--- src/rtl/atm_pkg.sv ---
// Shared encodings for the ATM core: opcodes, FSM states, error codes and
// the factory PIN table.
package atm_pkg;

  localparam logic [2:0] OP_WITHDRAW = 3'd1;
  localparam logic [2:0] OP_BALANCE  = 3'd3;
  localparam logic [2:0] OP_DEPOSIT  = 3'd5;
  localparam logic [2:0] OP_CHPIN    = 3'd6;

  typedef enum logic [2:0] {
    ST_IDLE     = 3'd0,
    ST_CHECK    = 3'd1,
    ST_MENU     = 3'd2,
    ST_BALANCE  = 3'd3,
    ST_WITHDRAW = 3'd4,
    ST_DEPOSIT  = 3'd5,
    ST_CHPIN    = 3'd6,
    ST_REPORT   = 3'd7
  } state_e;

  typedef enum logic [2:0] {
    ERR_NONE     = 3'd0,
    ERR_BAD_ACC  = 3'd1,
    ERR_BAD_PIN  = 3'd2,
    ERR_LOCKED   = 3'd3,
    ERR_FUNDS    = 3'd4,
    ERR_OVERFLOW = 3'd5,
    ERR_OPCODE   = 3'd6
  } err_e;

  // Factory PIN for account number acc (1-based); the table repeats every 10.
  function automatic logic [15:0] default_pin(input int unsigned acc);
    logic [15:0] p;
    case ((acc - 1) % 10)
      0:       p = 16'd1234;
      1:       p = 16'd2345;
      2:       p = 16'd3456;
      3:       p = 16'd4567;
      4:       p = 16'd5678;
      5:       p = 16'd6789;
      6:       p = 16'd7890;
      7:       p = 16'd8901;
      8:       p = 16'd9012;
      default: p = 16'd7123;
    endcase
    return p;
  endfunction

endpackage

--- src/rtl/atm_account_bank.sv ---
// Per-account storage: balance, PIN and consecutive-failure count.
// One combinational read port, one synchronous whole-record write port.
module atm_account_bank
  import atm_pkg::*;
#(
  parameter int unsigned N_ACC     = 10,
  parameter int unsigned ACC_W     = 4,
  parameter int unsigned AMT_W     = 16,
  parameter int unsigned PIN_W     = 16,
  parameter int unsigned MAX_TRIES = 3,
  parameter int unsigned INIT_BAL  = 1000,
  parameter int unsigned FAIL_W    = $clog2(MAX_TRIES + 1)
) (
  input  logic              clk,
  input  logic              rst,
  input  logic [ACC_W-1:0]  rd_acc_i,
  output logic [AMT_W-1:0]  rd_bal_o,
  output logic [PIN_W-1:0]  rd_pin_o,
  output logic [FAIL_W-1:0] rd_fail_o,
  input  logic              we_i,
  input  logic [ACC_W-1:0]  wr_acc_i,
  input  logic [AMT_W-1:0]  wr_bal_i,
  input  logic [PIN_W-1:0]  wr_pin_i,
  input  logic [FAIL_W-1:0] wr_fail_i
);

  logic [AMT_W-1:0]  bal_q  [1:N_ACC];
  logic [PIN_W-1:0]  pin_q  [1:N_ACC];
  logic [FAIL_W-1:0] fail_q [1:N_ACC];

  logic rd_ok, wr_ok;
  assign rd_ok = (rd_acc_i != '0) && (rd_acc_i <= ACC_W'(N_ACC));
  assign wr_ok = (wr_acc_i != '0) && (wr_acc_i <= ACC_W'(N_ACC));

  // Read port: out-of-range account numbers read as all zeros.
  always_comb begin
    rd_bal_o  = '0;
    rd_pin_o  = '0;
    rd_fail_o = '0;
    if (rd_ok) begin
      rd_bal_o  = bal_q[rd_acc_i];
      rd_pin_o  = pin_q[rd_acc_i];
      rd_fail_o = fail_q[rd_acc_i];
    end
  end

  // Record storage: reset restores factory balances and PINs.
  always_ff @(posedge clk or negedge rst) begin
    if (!rst) begin
      for (int unsigned i = 1; i <= N_ACC; i++) begin
        bal_q[i]  <= AMT_W'(INIT_BAL);
        pin_q[i]  <= PIN_W'(default_pin(i));
        fail_q[i] <= '0;
      end
    end else if (we_i && wr_ok) begin
      bal_q[wr_acc_i]  <= wr_bal_i;
      pin_q[wr_acc_i]  <= wr_pin_i;
      fail_q[wr_acc_i] <= wr_fail_i;
    end
  end

endmodule

--- src/rtl/atm_core.sv ---
// ATM transaction core: accepts one request at a time, authenticates it
// against the account bank, performs the operation and reports the result.
module atm_core
  import atm_pkg::*;
#(
  parameter int unsigned N_ACC     = 10,
  parameter int unsigned ACC_W     = 4,
  parameter int unsigned AMT_W     = 16,
  parameter int unsigned PIN_W     = 16,
  parameter int unsigned MAX_TRIES = 3,
  parameter int unsigned INIT_BAL  = 1000
) (
  input  logic             clk,
  input  logic             rst,
  input  logic             req_valid,
  output logic             req_ready,
  input  logic [2:0]       operation,
  input  logic [ACC_W-1:0] acc_num,
  input  logic [PIN_W-1:0] pin,
  input  logic [PIN_W-1:0] newPin,
  input  logic [AMT_W-1:0] amount,
  input  logic             language,
  output logic [AMT_W-1:0] balance,
  output logic             success,
  output logic             done,
  output logic [2:0]       err,
  output logic             lang_out,
  output logic [2:0]       state
);

  localparam int unsigned FAIL_W = $clog2(MAX_TRIES + 1);

  state_e           state_q;
  logic [2:0]       op_q;
  logic [ACC_W-1:0] acc_q;
  logic [PIN_W-1:0] pin_q, newpin_q;
  logic [AMT_W-1:0] amt_q, balance_q;
  logic             lang_q, success_q, done_q, res_ok_q;
  err_e             err_q, res_err_q;

  logic [AMT_W-1:0]  rd_bal, wr_bal;
  logic [PIN_W-1:0]  rd_pin, wr_pin;
  logic [FAIL_W-1:0] rd_fail, wr_fail;
  logic              we;
  logic              acc_bad, locked, pin_ok, funds_short;
  logic [AMT_W:0]    sum;

  atm_account_bank #(
    .N_ACC     (N_ACC),
    .ACC_W     (ACC_W),
    .AMT_W     (AMT_W),
    .PIN_W     (PIN_W),
    .MAX_TRIES (MAX_TRIES),
    .INIT_BAL  (INIT_BAL),
    .FAIL_W    (FAIL_W)
  ) u_bank (
    .clk       (clk),
    .rst       (rst),
    .rd_acc_i  (acc_q),
    .rd_bal_o  (rd_bal),
    .rd_pin_o  (rd_pin),
    .rd_fail_o (rd_fail),
    .we_i      (we),
    .wr_acc_i  (acc_q),
    .wr_bal_i  (wr_bal),
    .wr_pin_i  (wr_pin),
    .wr_fail_i (wr_fail)
  );

  assign acc_bad     = (acc_q == '0) || (acc_q > ACC_W'(N_ACC));
  assign locked      = (rd_fail == FAIL_W'(MAX_TRIES));
  assign pin_ok      = (pin_q == rd_pin);
  assign funds_short = (amt_q > rd_bal);
  assign sum         = {1'b0, rd_bal} + {1'b0, amt_q};

  // Bank write-back: read-modify-write of the selected record, committed on
  // the edge that leaves CHECK or an operation state.
  always_comb begin
    we      = 1'b0;
    wr_bal  = rd_bal;
    wr_pin  = rd_pin;
    wr_fail = rd_fail;
    case (state_q)
      ST_CHECK: begin
        if (!acc_bad && !locked) begin
          we      = 1'b1;
          wr_fail = pin_ok ? '0 : rd_fail + 1'b1;
        end
      end
      ST_WITHDRAW: begin
        we     = !funds_short;
        wr_bal = rd_bal - amt_q;
      end
      ST_DEPOSIT: begin
        we     = !sum[AMT_W];
        wr_bal = sum[AMT_W-1:0];
      end
      ST_CHPIN: begin
        we     = 1'b1;
        wr_pin = newpin_q;
      end
      default: ;
    endcase
  end

  // Transaction FSM; the result is staged in res_*_q and published in REPORT
  // so success/err stay stable between reports.
  always_ff @(posedge clk or negedge rst) begin
    if (!rst) begin
      state_q   <= ST_IDLE;
      op_q      <= '0;
      acc_q     <= '0;
      pin_q     <= '0;
      newpin_q  <= '0;
      amt_q     <= '0;
      lang_q    <= 1'b0;
      balance_q <= '0;
      success_q <= 1'b0;
      done_q    <= 1'b0;
      err_q     <= ERR_NONE;
      res_ok_q  <= 1'b0;
      res_err_q <= ERR_NONE;
    end else begin
      done_q <= 1'b0;
      case (state_q)
        ST_IDLE: begin
          if (req_valid) begin
            op_q     <= operation;
            acc_q    <= acc_num;
            pin_q    <= pin;
            newpin_q <= newPin;
            amt_q    <= amount;
            lang_q   <= language;
            state_q  <= ST_CHECK;
          end
        end
        ST_CHECK: begin
          res_ok_q <= 1'b0;
          if (acc_bad) begin
            res_err_q <= ERR_BAD_ACC;
            state_q   <= ST_REPORT;
          end else if (locked) begin
            res_err_q <= ERR_LOCKED;
            state_q   <= ST_REPORT;
          end else if (!pin_ok) begin
            res_err_q <= ERR_BAD_PIN;
            state_q   <= ST_REPORT;
          end else begin
            res_err_q <= ERR_NONE;
            balance_q <= rd_bal;
            state_q   <= ST_MENU;
          end
        end
        ST_MENU: begin
          case (op_q)
            OP_BALANCE:  state_q <= ST_BALANCE;
            OP_WITHDRAW: state_q <= ST_WITHDRAW;
            OP_DEPOSIT:  state_q <= ST_DEPOSIT;
            OP_CHPIN:    state_q <= ST_CHPIN;
            default: begin
              res_err_q <= ERR_OPCODE;
              state_q   <= ST_REPORT;
            end
          endcase
        end
        ST_BALANCE, ST_CHPIN: begin
          res_ok_q <= 1'b1;
          state_q  <= ST_REPORT;
        end
        ST_WITHDRAW: begin
          if (funds_short) begin
            res_err_q <= ERR_FUNDS;
          end else begin
            res_ok_q  <= 1'b1;
            balance_q <= rd_bal - amt_q;
          end
          state_q <= ST_REPORT;
        end
        ST_DEPOSIT: begin
          if (sum[AMT_W]) begin
            res_err_q <= ERR_OVERFLOW;
          end else begin
            res_ok_q  <= 1'b1;
            balance_q <= sum[AMT_W-1:0];
          end
          state_q <= ST_REPORT;
        end
        ST_REPORT: begin
          success_q <= res_ok_q;
          err_q     <= res_err_q;
          done_q    <= 1'b1;
          state_q   <= ST_IDLE;
        end
        default: state_q <= ST_IDLE;
      endcase
    end
  end

  assign req_ready = (state_q == ST_IDLE);
  assign balance   = balance_q;
  assign success   = success_q;
  assign done      = done_q;
  assign err       = err_q;
  assign lang_out  = lang_q;
  assign state     = state_q;

endmodule

--- config.mk ---
export PLATFORM = asap7
export DESIGN_NAME = atm_core
export DESIGN_NICKNAME = d
export VERILOG_FILES = /design/src/rtl/atm_pkg.sv /design/src/rtl/atm_account_bank.sv /design/src/rtl/atm_core.sv
export SDC_FILE = /design/constraint.sdc
export NUM_CORES = 1
export LEC_CHECK = 0
export CAP_MARGIN = 10
export CORE_MARGIN = 1
export CORE_UTILIZATION = 46
export CORNER = BC
export DETAILED_ROUTE_END_ITERATION = 6
export DONT_BUFFER_PORTS = 1
export GPL_TIMING_DRIVEN = 0
export PLACE_DENSITY = 0.7
export SLEW_MARGIN = 20
export SYNTH_ARGS = -nofsm -noshare
export SYNTH_HDL_FRONTEND = slang
export SYNTH_HIERARCHICAL = 1
export SYNTH_MINIMUM_KEEP_SIZE = 0
export SYNTH_SLANG_ARGS = --single-unit
export TNS_END_PERCENT = 30
--- constraint.sdc ---
# times in ps, capacitances in fF
create_clock -name clk -period 980 [get_ports clk]
set_input_delay 98 -clock clk [delete_from_list [all_inputs] [get_ports clk]]
set_output_delay 98 -clock clk [all_outputs]
set_load 10 [all_outputs]
# After elaboration in Yosys (flattened, before gate mapping)
# Index checks and enable logic that the tools add are counted.
[word_totals]
ff_bits = 424
inputBits = 59
out_inout_bits = 26
elab_cells = 145
[classes]
addsub = 3
n_lt_le_gt_ge = 5
n_eq_ne = 22
mux = 49
n_bitwise = 1
reduce_logical = 22
[op_table]
columns = ["operator", "n"]
rows = [
  ["160-bit bitwise mux", 2],
  ["16-bit two-way mux", 13],
  ["16-bit binary-select mux with 4-bit select", 2],
  ["16-bit demux with 4-bit select", 1],
  ["16-bit case mux with 3 select lines", 1],
  ["16-bit case mux with 2 select lines", 1],
  ["3-bit case mux with 4 select lines", 2],
  ["3-bit two-way mux", 7],
  ["20-bit bitwise mux", 1],
  ["2-bit two-way mux", 10],
  ["3-bit == test (second input constant)", 6],
  ["2-bit != test (second input constant)", 9],
  ["16-bit by 16-bit adder with 17-bit output", 1],
  ["16-bit == test", 1],
  ["16-bit > comparator", 1],
  ["16-bit subtractor", 1],
  ["3-bit case mux with 5 select lines", 1],
  ["4-bit nonzero test", 3],
  ["3-bit by 2-bit == test with 1-bit output (second input constant)", 3],
  ["2-bit binary-select mux with 4-bit select", 1],
  ["2-bit demux with 4-bit select", 1],
  ["1-bit case mux with 4 select lines", 2],
  ["4-bit OR reduction", 2],
  ["3-bit by 1-bit == test with 1-bit output (second input constant)", 2],
  ["other kinds (19)", 28],
]

# Longest topological paths before layout
# Gate-level depths: netlist of the first run.
[logic_depth]
depth_word = 11
depth_mapped = 25
depth_no_buf = 19

# Modules after synthesis
# Netlist of the first run, hierarchy kept.
[modules_own_cells]
columns = ["mod", "n_inst", "cells_per_inst", "area_per_inst_um2"]
rows = [
  ["atm_account_bank", 1, 1762, 260.851],
  ["atm_core", 1, 724, 94.260],
]

# Worst setup path after synthesis of the first run
# Ideal clock, no wire load.
[synth_path]
path_type = "reg2reg"
start = "register acc_q[0]"
end = "register u_bank/bal_q[154] (netlist bit)"
setup_time_ps = 14.7
arrival_time_ps = 503.8
required_time_ps = 965.3
path_slack_ps = 461.5
stages_incl_launch_ff = 24
n_path_buf = 5
path_cell_list = "DFFASRHQNx1 -> INVx1 -> BUFx2 -> BUFx2 -> OA211x2 -> OA21x2 -> OA211x2 -> AND2x2 -> FAx1 -> INVx1 -> OA211x2 -> OA31x2 -> OR2x6 -> AO211x2 -> AO21x1 -> AND3x1 -> INVx1 -> BUFx6f -> INVx2 -> OR5x1 -> BUFx6f -> BUFx4f -> NAND2x1 -> OA21x2"
[synth_between]
elab_cells_between_ends = 34
[synth_rtl]
columns = ["item", "line_no", "text"]
rows = [
  ["from (decl)", "atm_core.sv:35", "logic [ACC_W-1:0] acc_q;"],
  ["from (signal assigned)", "atm_core.sv:129", "acc_q <= acc_num;"],
  ["4-bit NOT with 5-bit output (implied by the code)", "atm_account_bank.sv:41", "rd_bal_o = bal_q[rd_acc_i];"],
  ["16-bit binary-select mux with 4-bit select", "atm_account_bank.sv:41", ""],
  ["16-bit two-way mux (implied by the code) (2 in series)", "atm_account_bank.sv:41", ""],
  ["16-bit two-way mux *", "atm_account_bank.sv:40", "if (rd_ok) begin"],
  ["via rd_bal[0]", "atm_core.sv:41", "logic [AMT_W-1:0] rd_bal, wr_bal;"],
  ["16-bit by 16-bit adder with 17-bit output / 16-bit > comparator (equally long branches)", "atm_core.sv:74, atm_core.sv:73", ""],
  ["1-bit logical NOT, on equally long branches", "atm_core.sv:95, atm_core.sv:91", ""],
  ["1-bit case mux with 4 select lines *", "atm_core.sv:83", "case (state_q)"],
  ["via we", "atm_core.sv:44", "logic we;"],
  ["1-bit logical AND *", "atm_account_bank.sv:55", "end else if (we_i && wr_ok) begin"],
  ["to (signal, indexed assignment)", "atm_account_bank.sv:51", "bal_q[i] <= AMT_W'(INIT_BAL);"],
  ["to (signal, indexed assignment)", "atm_account_bank.sv:56", "bal_q[wr_acc_i] <= wr_bal_i;"],
  ["to (decl)", "atm_account_bank.sv:27", "logic [AMT_W-1:0] bal_q [1:N_ACC];"],
]
# The timed path passes the listed nets; every way through them passes the cells marked *. The select of a mux whose other input is x is not followed.
# A chain may end at the register's enable or synchronous reset.

# Final worst setup path of the first run
# Ends and elaborated chain as after synthesis.

==> results.py, run 1 <==
metrics = {
    "min_path": {
        "hp-class": "in2async",
    },
    "sta": {
        "period_share": 0.6372,
        "tightest_slew_ps": 252.4,
        "drv_slew": 0,
        "fin_ws_ps": 355.5,
        "fin_crit_ps": 624.5,
        "setup_viol": 0,
        "rsz0062_at_grt": "false",
        "fin_setup_tns_ps": 0,
        "max_slew_margin": 0.2113,
        "clock-skew-final_ps": 11.04,
        "hold_viol": 0,
        "fmax_ghz": 1.601,
    },
    "die": {
        "die_area_sq_um": 887.1,
        "pin_count": 85,
        "initial_core_util": 0.4646,
        "core_sq_um": 764.4,
        "die_height_microns": 29.78,
        "num_rows": 102,
        "fp.dieW_microns": 29.78,
    },
    "global_routing": {
        "grt_overflow_total": 0,
        "grt_max_degree": 172,
        "grt_pass1_wl_mm": 13.39,
        "grt_pass1_vias": 22680,
        "grt.total_usage": 0.1197,
    },
    "finish": {
        "nets": 3000,
        "diodes": 0,
        "area_delta_synth_final_pct": 10.67,
        "layout_common_cells": "DFFASRHQNx1 (424), TIEHIx1 (424), AO21x1 (420)",
        "drive_above_1_share": 0.2358,
        "utilization": 0.5141,
    },
    "yosys": {
        "async_reset_ff_frac": 1.000,
        "syn_inst": 2486,
        "synth_ff_type": "DFFASRHQNx1",
        "synth.avg_cell_area_sq_um": 0.1428,
        "syn-cell-area_sq_um": 355.1,
        "synth_cell_types": 47,
        "seq_area_frac_synth": 0.4526,
        "yosys_warnings": 33,
        "ys_ff_latch": 424,
    },
    "pwr": {
        "ir_drop_mv": 4.832,
        "power_density_nw_per_um2": 11470,
        "cellLeakagePower_nw": 194.6,
    },
    "critical_path": {
        "cp-start-kind": "flip-flop",
        "cp.required_ps": 1036,
        "r2r_start": "acc_q[0]",
        "crit_path_max_fanout": 12,
        "cp.arrival_ps": 680,
        "end_kind": "flip-flop",
        "critPathKind": "reg2reg",
        "reg2reg_to": "u_bank/bal_q[154]",
        "worst-r2r-setup-slack_ps": 356,
        "r2r_cells": 22,
    },
    "clock_network": {
        "clk_latency_ps": 77,
        "cts_tree": "done",
        "clockRootBuffer": "BUFx8",
        "htreeDepth": 1,
        "cts_setup_buffers": 0,
        "cts_buffers": 23,
        "worst_setup_hold_path_clk_slew_ps": 15,
        "cts_resized": 0,
        "cts_hold_buf": 0,
        "cts.sinks": 424,
        "clockBufferDepth": 3,
    },
    "drt": {
        "drc": 0,
        "drtIter0Drc": 673,
        "num_vias": 25680,
        "drt_pass1_iterations": 4,
        "avgRoutedWirePerCell_microns": 2.816,
        "routed_wl_mm": 9.044,
        "antenna_left": 0,
        "viasPerCell": 7.995,
    },
    "place": {
        "hpwl_mm": 6.581,
        "dp_slack_ps": 373.1,
        "gp_congestion": 0.6074,
        "io_buffers": 0,
    },
    "outcome": {
        "outcome": "complete, no violations",
    },
    "run": {
        "maxCapViolCount": 0,
    },
}
==> critical path, stage by stage, from the launching register on <==
cell,delay (ps)
DFFASRHQNx1,54
INVx1,48
BUFx2,43
BUFx2,28
OA211x2,32
OA21x2,18
OA211x2,23
BUFx2,24
XOR2x2,38
AND4x1,32
AND3x1,21
OA21x2,17
OAI21x1,12
AO21x1,28
AND3x1,17
INVx1,14
BUFx6f,20
INVx2,5
OR5x1,35
BUFx6f,18
BUFx4f,21
NAND2x1,12
OA21x2,17
==> synthesized netlist by cell type (all sizes together), types with 6 or more instances <==
cell type  number  area share
AO21          430        0.11
DFFASRHQN     424        0.45
NOR2          395       0.097
BUF           220       0.060
INV           210       0.026
NAND2         136       0.034
OA211         124       0.041
OA21           99       0.028
AND2           74       0.018
AO221          74       0.030
OR2            47       0.012
AOI21          43       0.014
OAI21          42       0.014
XNOR2          36       0.016
AND3           22      0.0054
OR3            16      0.0039
AND4           10      0.0029
XOR2           10      0.0045
AND5            9      0.0064
MAJ             9      0.0033
AO22            8      0.0030
AO32            6      0.0020
NOR3            6      0.0027
==> flip-flops by register name (all words and copies together) (netlist names) <==
register,count
balance,16
u_bank/pin_q,160
u_bank/fail_q,20
u_bank/bal_q,160
res_err_q,3
err,3
res_ok_q,1
done,1
acc_q,4
lang_out,1
state,3
amt_q,16
op_q,3
pin_q,16
newpin_q,16
success,1
==> cells by family after synthesis <==
kind of cell | count (synthesis) | share of synthesized area
simple gates | 725 | 0.1855
buf+inv | 430 | 0.08593
other cells | 2 | 0.0002463
flops | 424 | 0.4526
xor+xnor | 46 | 0.02086
fa+ha+maj | 11 | 0.004475
compound gates | 848 | 0.2504
==> area by class of cell <==
cell class	count	area, sq um
buffer	220	21.18
clock buffer	36	9.040
clock inverter	6	0.6561
fill	3752	371.4
inverter	210	9.331
multi-input combinational	1630	163.8
sequential	424	160.7
tap	256	7.465
tie	424	18.55
timing repair buffer	6	2.274
==> power breakdown <==
| part | internal [W] | switching [W] | leakage [nW] | total, W |
|---|---|---|---|---|
| Clock | 0.000262 | 0.000235 | 9.37 | 0.000498 |
| Sequential | 0.000985 | 0.000237 | 46.4 | 0.00122 |
| Combinational | 0.00128 | 0.00151 | 139 | 0.00279 |
| Total | 0.00253 | 0.00198 | 195 | 0.00451 |
==> worst max-delay path by stage <==
stage / startpoint / to / slack, ps / cells past startpoint
2_1_floorplan: acc_q[0] / u_bank/bal_q[154] / 462 / 23
3_3_place_gp: acc_q[0] / u_bank/bal_q[156] / 377 / 23
3_5_place_dp: acc_q[0] / u_bank/bal_q[154] / 373 / 23
4_1_cts: acc_q[0] / u_bank/bal_q[154] / 364 / 23
5_1_grt: acc_q[0] / u_bank/bal_q[155] / 343 / 23
6_report: acc_q[0] / u_bank/bal_q[154] / 356 / 22
==> per-stage QoR <==
step,total power [W],hold slack (ps),cell area [sq um],cells
after floorplan,0.003579,38.81,373.6,2908
after global placement,0.003951,39.94,381.0,3164
after detailed placement,0.003990,40.62,382.3,3167
after CTS,0.004488,18.16,392.0,3209
after global routing,0.004639,17.68,393.0,3212
final,0.004508,18.15,393.0,3212
==> layer usage <==
layer  wire length, microns  share of wire  up-vias  GRT usage
M1                        -              -     8808          -
M2                     3024           0.33    14490     0.2826
M3                     4505           0.50     2190     0.2520
M4                     1206           0.13      194    0.02619
M5                      305          0.034        2    0.02415
M6                        1        0.00011        0          0
M7                        0              0        -          0
No activity file was read; power rests on OpenSTA's default activity.
==> run 2: changes to the inputs <==
Settings changed: PLACE_DENSITY 0.7 to 0.73.
Clock period 980 ps to 510 ps, I/O delays scaled along.
==> run 2 against run 1 <==
The flow now finishes with violations (setup timing). Die area stayed put. First-iteration DRC count is 3.4% lower. Wire length is 4.7% higher. Via count is 5.7% higher. Cell count increased by 7.3%. Register-to-register slack got worse by 370 ps. Total power rose by 99%. Clock-buffer cell count down 3. Clock skew grew 0.93 ps. Design area up 5.8%. Sequential power is 93% higher. Critical path type unchanged. Highest routed layer unchanged.
==> results.py, run 2 (synthesis results as in run 1) <==
metrics = {
    "clock_network": {
        "worst_setup_hold_path_clk_slew_ps": 15,
        "cts_buffers": 23,
        "cts.sinks": 424,
        "clk_latency_ps": 79,
        "cts_tree": "done",
        "clockBufferDepth": 3,
        "clockRootBuffer": "BUFx8",
        "htreeDepth": 1,
    },
    "critical_path": {
        "worst_path_max_delay_cell": "DFFASRHQNx1",
        "cp-start-kind": "flip-flop",
        "max_stage_delay_ps": 48,
        "cp.arrival_ps": 578,
        "r2r_cells": 25,
        "r2r_start": "acc_q[1]",
        "crit_path_max_fanout": 8,
        "critPathKind": "reg2reg",
        "end_kind": "flip-flop",
        "cp.required_ps": 566,
        "cp-startpoint": "acc_q[1]",
    },
    "sta": {
        "hold_viol": 0,
        "tightest_slew_ps": 287.7,
        "setup_viol": 87,
        "rsz0062_at_grt": "true",
        "fin_ws_ps": -12.47,
        "fin_crit_ps": 522.5,
        "fin_setup_tns_ps": -519.2,
        "fmax_ghz": 1.914,
        "clock-skew-final_ps": 11.96,
        "drv_slew": 0,
        "max_slew_margin": 0.1008,
        "whs_ps": 3.093,
        "period_share": 1.024,
    },
    "drt": {
        "num_vias": 27150,
        "drc": 0,
        "antenna_left": 0,
        "avgRoutedWirePerCell_microns": 2.749,
        "route.m4.wl_mm": 1.439,
        "routed_wl_mm": 9.473,
        "wl_m2_mm": 2.924,
        "drt_pass1_iterations": 5,
        "viasPerCell": 7.878,
        "wl_m3_mm": 4.871,
        "drtIter0Drc": 650,
    },
    "place": {
        "gp_congestion": 0.6036,
        "io_buffers": 0,
        "hpwl_mm": 6.572,
        "dp_slack_ps": -73.63,
    },
    "finish": {
        "diodes": 0,
        "nets": 3234,
        "reg_top3": "u_bank/bal_q x160, u_bank/pin_q x160, u_bank/fail_q x20",
        "multi_input_area_sq_um": 164.4,
        "drive_above_1_share": 0.2966,
        "seqCellArea_sq_um": 160.7,
        "n_fill_cell": 3635,
        "area_delta_synth_final_pct": 17.04,
        "layout_common_cells": "DFFASRHQNx1 (424), TIEHIx1 (424), AO21x1 (419)",
    },
    "min_path": {
        "hp-class": "in2reg",
        "whs_path_depth": 3,
        "min_from": "amount[0]",
    },
    "outcome": {
        "violations": "setup timing",
        "outcome": "finished, violations left",
    },
    "global_routing": {
        "grt_pass1_vias": 23930,
        "grt_pass1_wl_mm": 13.84,
        "grt_max_degree": 158,
        "grt.total_usage": 0.1234,
        "grt_overflow_total": 0,
    },
    "die": {
        "fp.dieW_microns": 29.78,
        "num_rows": 102,
        "pin_count": 85,
        "initial_core_util": 0.4646,
        "die_area_sq_um": 887.1,
        "core_sq_um": 764.4,
        "die_height_microns": 29.78,
    },
    "pwr": {
        "power_density_nw_per_um2": 21610,
        "cellLeakagePower_nw": 214.9,
        "ir_drop_mv": 8.599,
        "finalPower_w": 0.008981,
    },
    "run": {
        "maxCapViolCount": 0,
    },
}
run 2: timing repair:
action	4_1_cts	5_1_grt
gates resized for setup	53	57
endpoints found under the setup margin	340	339
setup buffers	29	28
pin swaps	14	14
endpoints found under the hold margin	104	11
cloned	3	5
hold buffers	169	1
run 2: metal layers:
metal  share of wire  global-route usage
M3              0.51              0.2694
M2              0.31              0.2836
M6           0.00095                   0
M7                 0                   0
M4              0.15             0.02942
M5             0.024             0.01767
run 2: worst paths after layout:
kind | end | slack [ps]
worst min register to register | res_ok_q | 41
worst max register to register | u_bank/bal_q[156] | -12
worst max-delay path | u_bank/bal_q[156] | -12
worst min-delay path | amt_q[0] | 3
min in group asynchronous | balance[14] | 10
max in group asynchronous | u_bank/pin_q[151] | 242
run 2: layout make-up:
cell class	count	area share
repair buffers	241	0.05160
multi-input cells	1630	0.3955
inverters	210	0.02280
tie cells	424	0.04462
clock inverters	9	0.002596
clock buffers	33	0.02112
plain buffers	219	0.05711
well taps	256	0.01796
flip-flops and latches	424	0.3867
run 2: per-stage QoR:
| stage | std cells | instance area [sq um] | util |
|---|---|---|---|
| floorplan | 2908 | 373.6 | - |
| global placement | 3164 | 381.0 | 0.4985 |
| detailed placement | 3167 | 382.4 | 0.5002 |
| CTS | 3410 | 409.3 | 0.5354 |
| global route | 3446 | 415.6 | 0.5437 |
| finish | 3446 | 415.6 | 0.5437 |
run 2: worst max-delay path: cells and delay by family, from the launching register on:
kind | cells | cell delay (ps)
fa+ha+maj | 1 | 24
flops | 1 | 48
compound gates | 8 | 174
buf+inv | 10 | 137
simple gates | 6 | 95
run 2: power by group:
part,internal [W],switching [W]
registers,0.00189,0.000461
logic,0.00270,0.00298
clock network,0.000497,0.000455
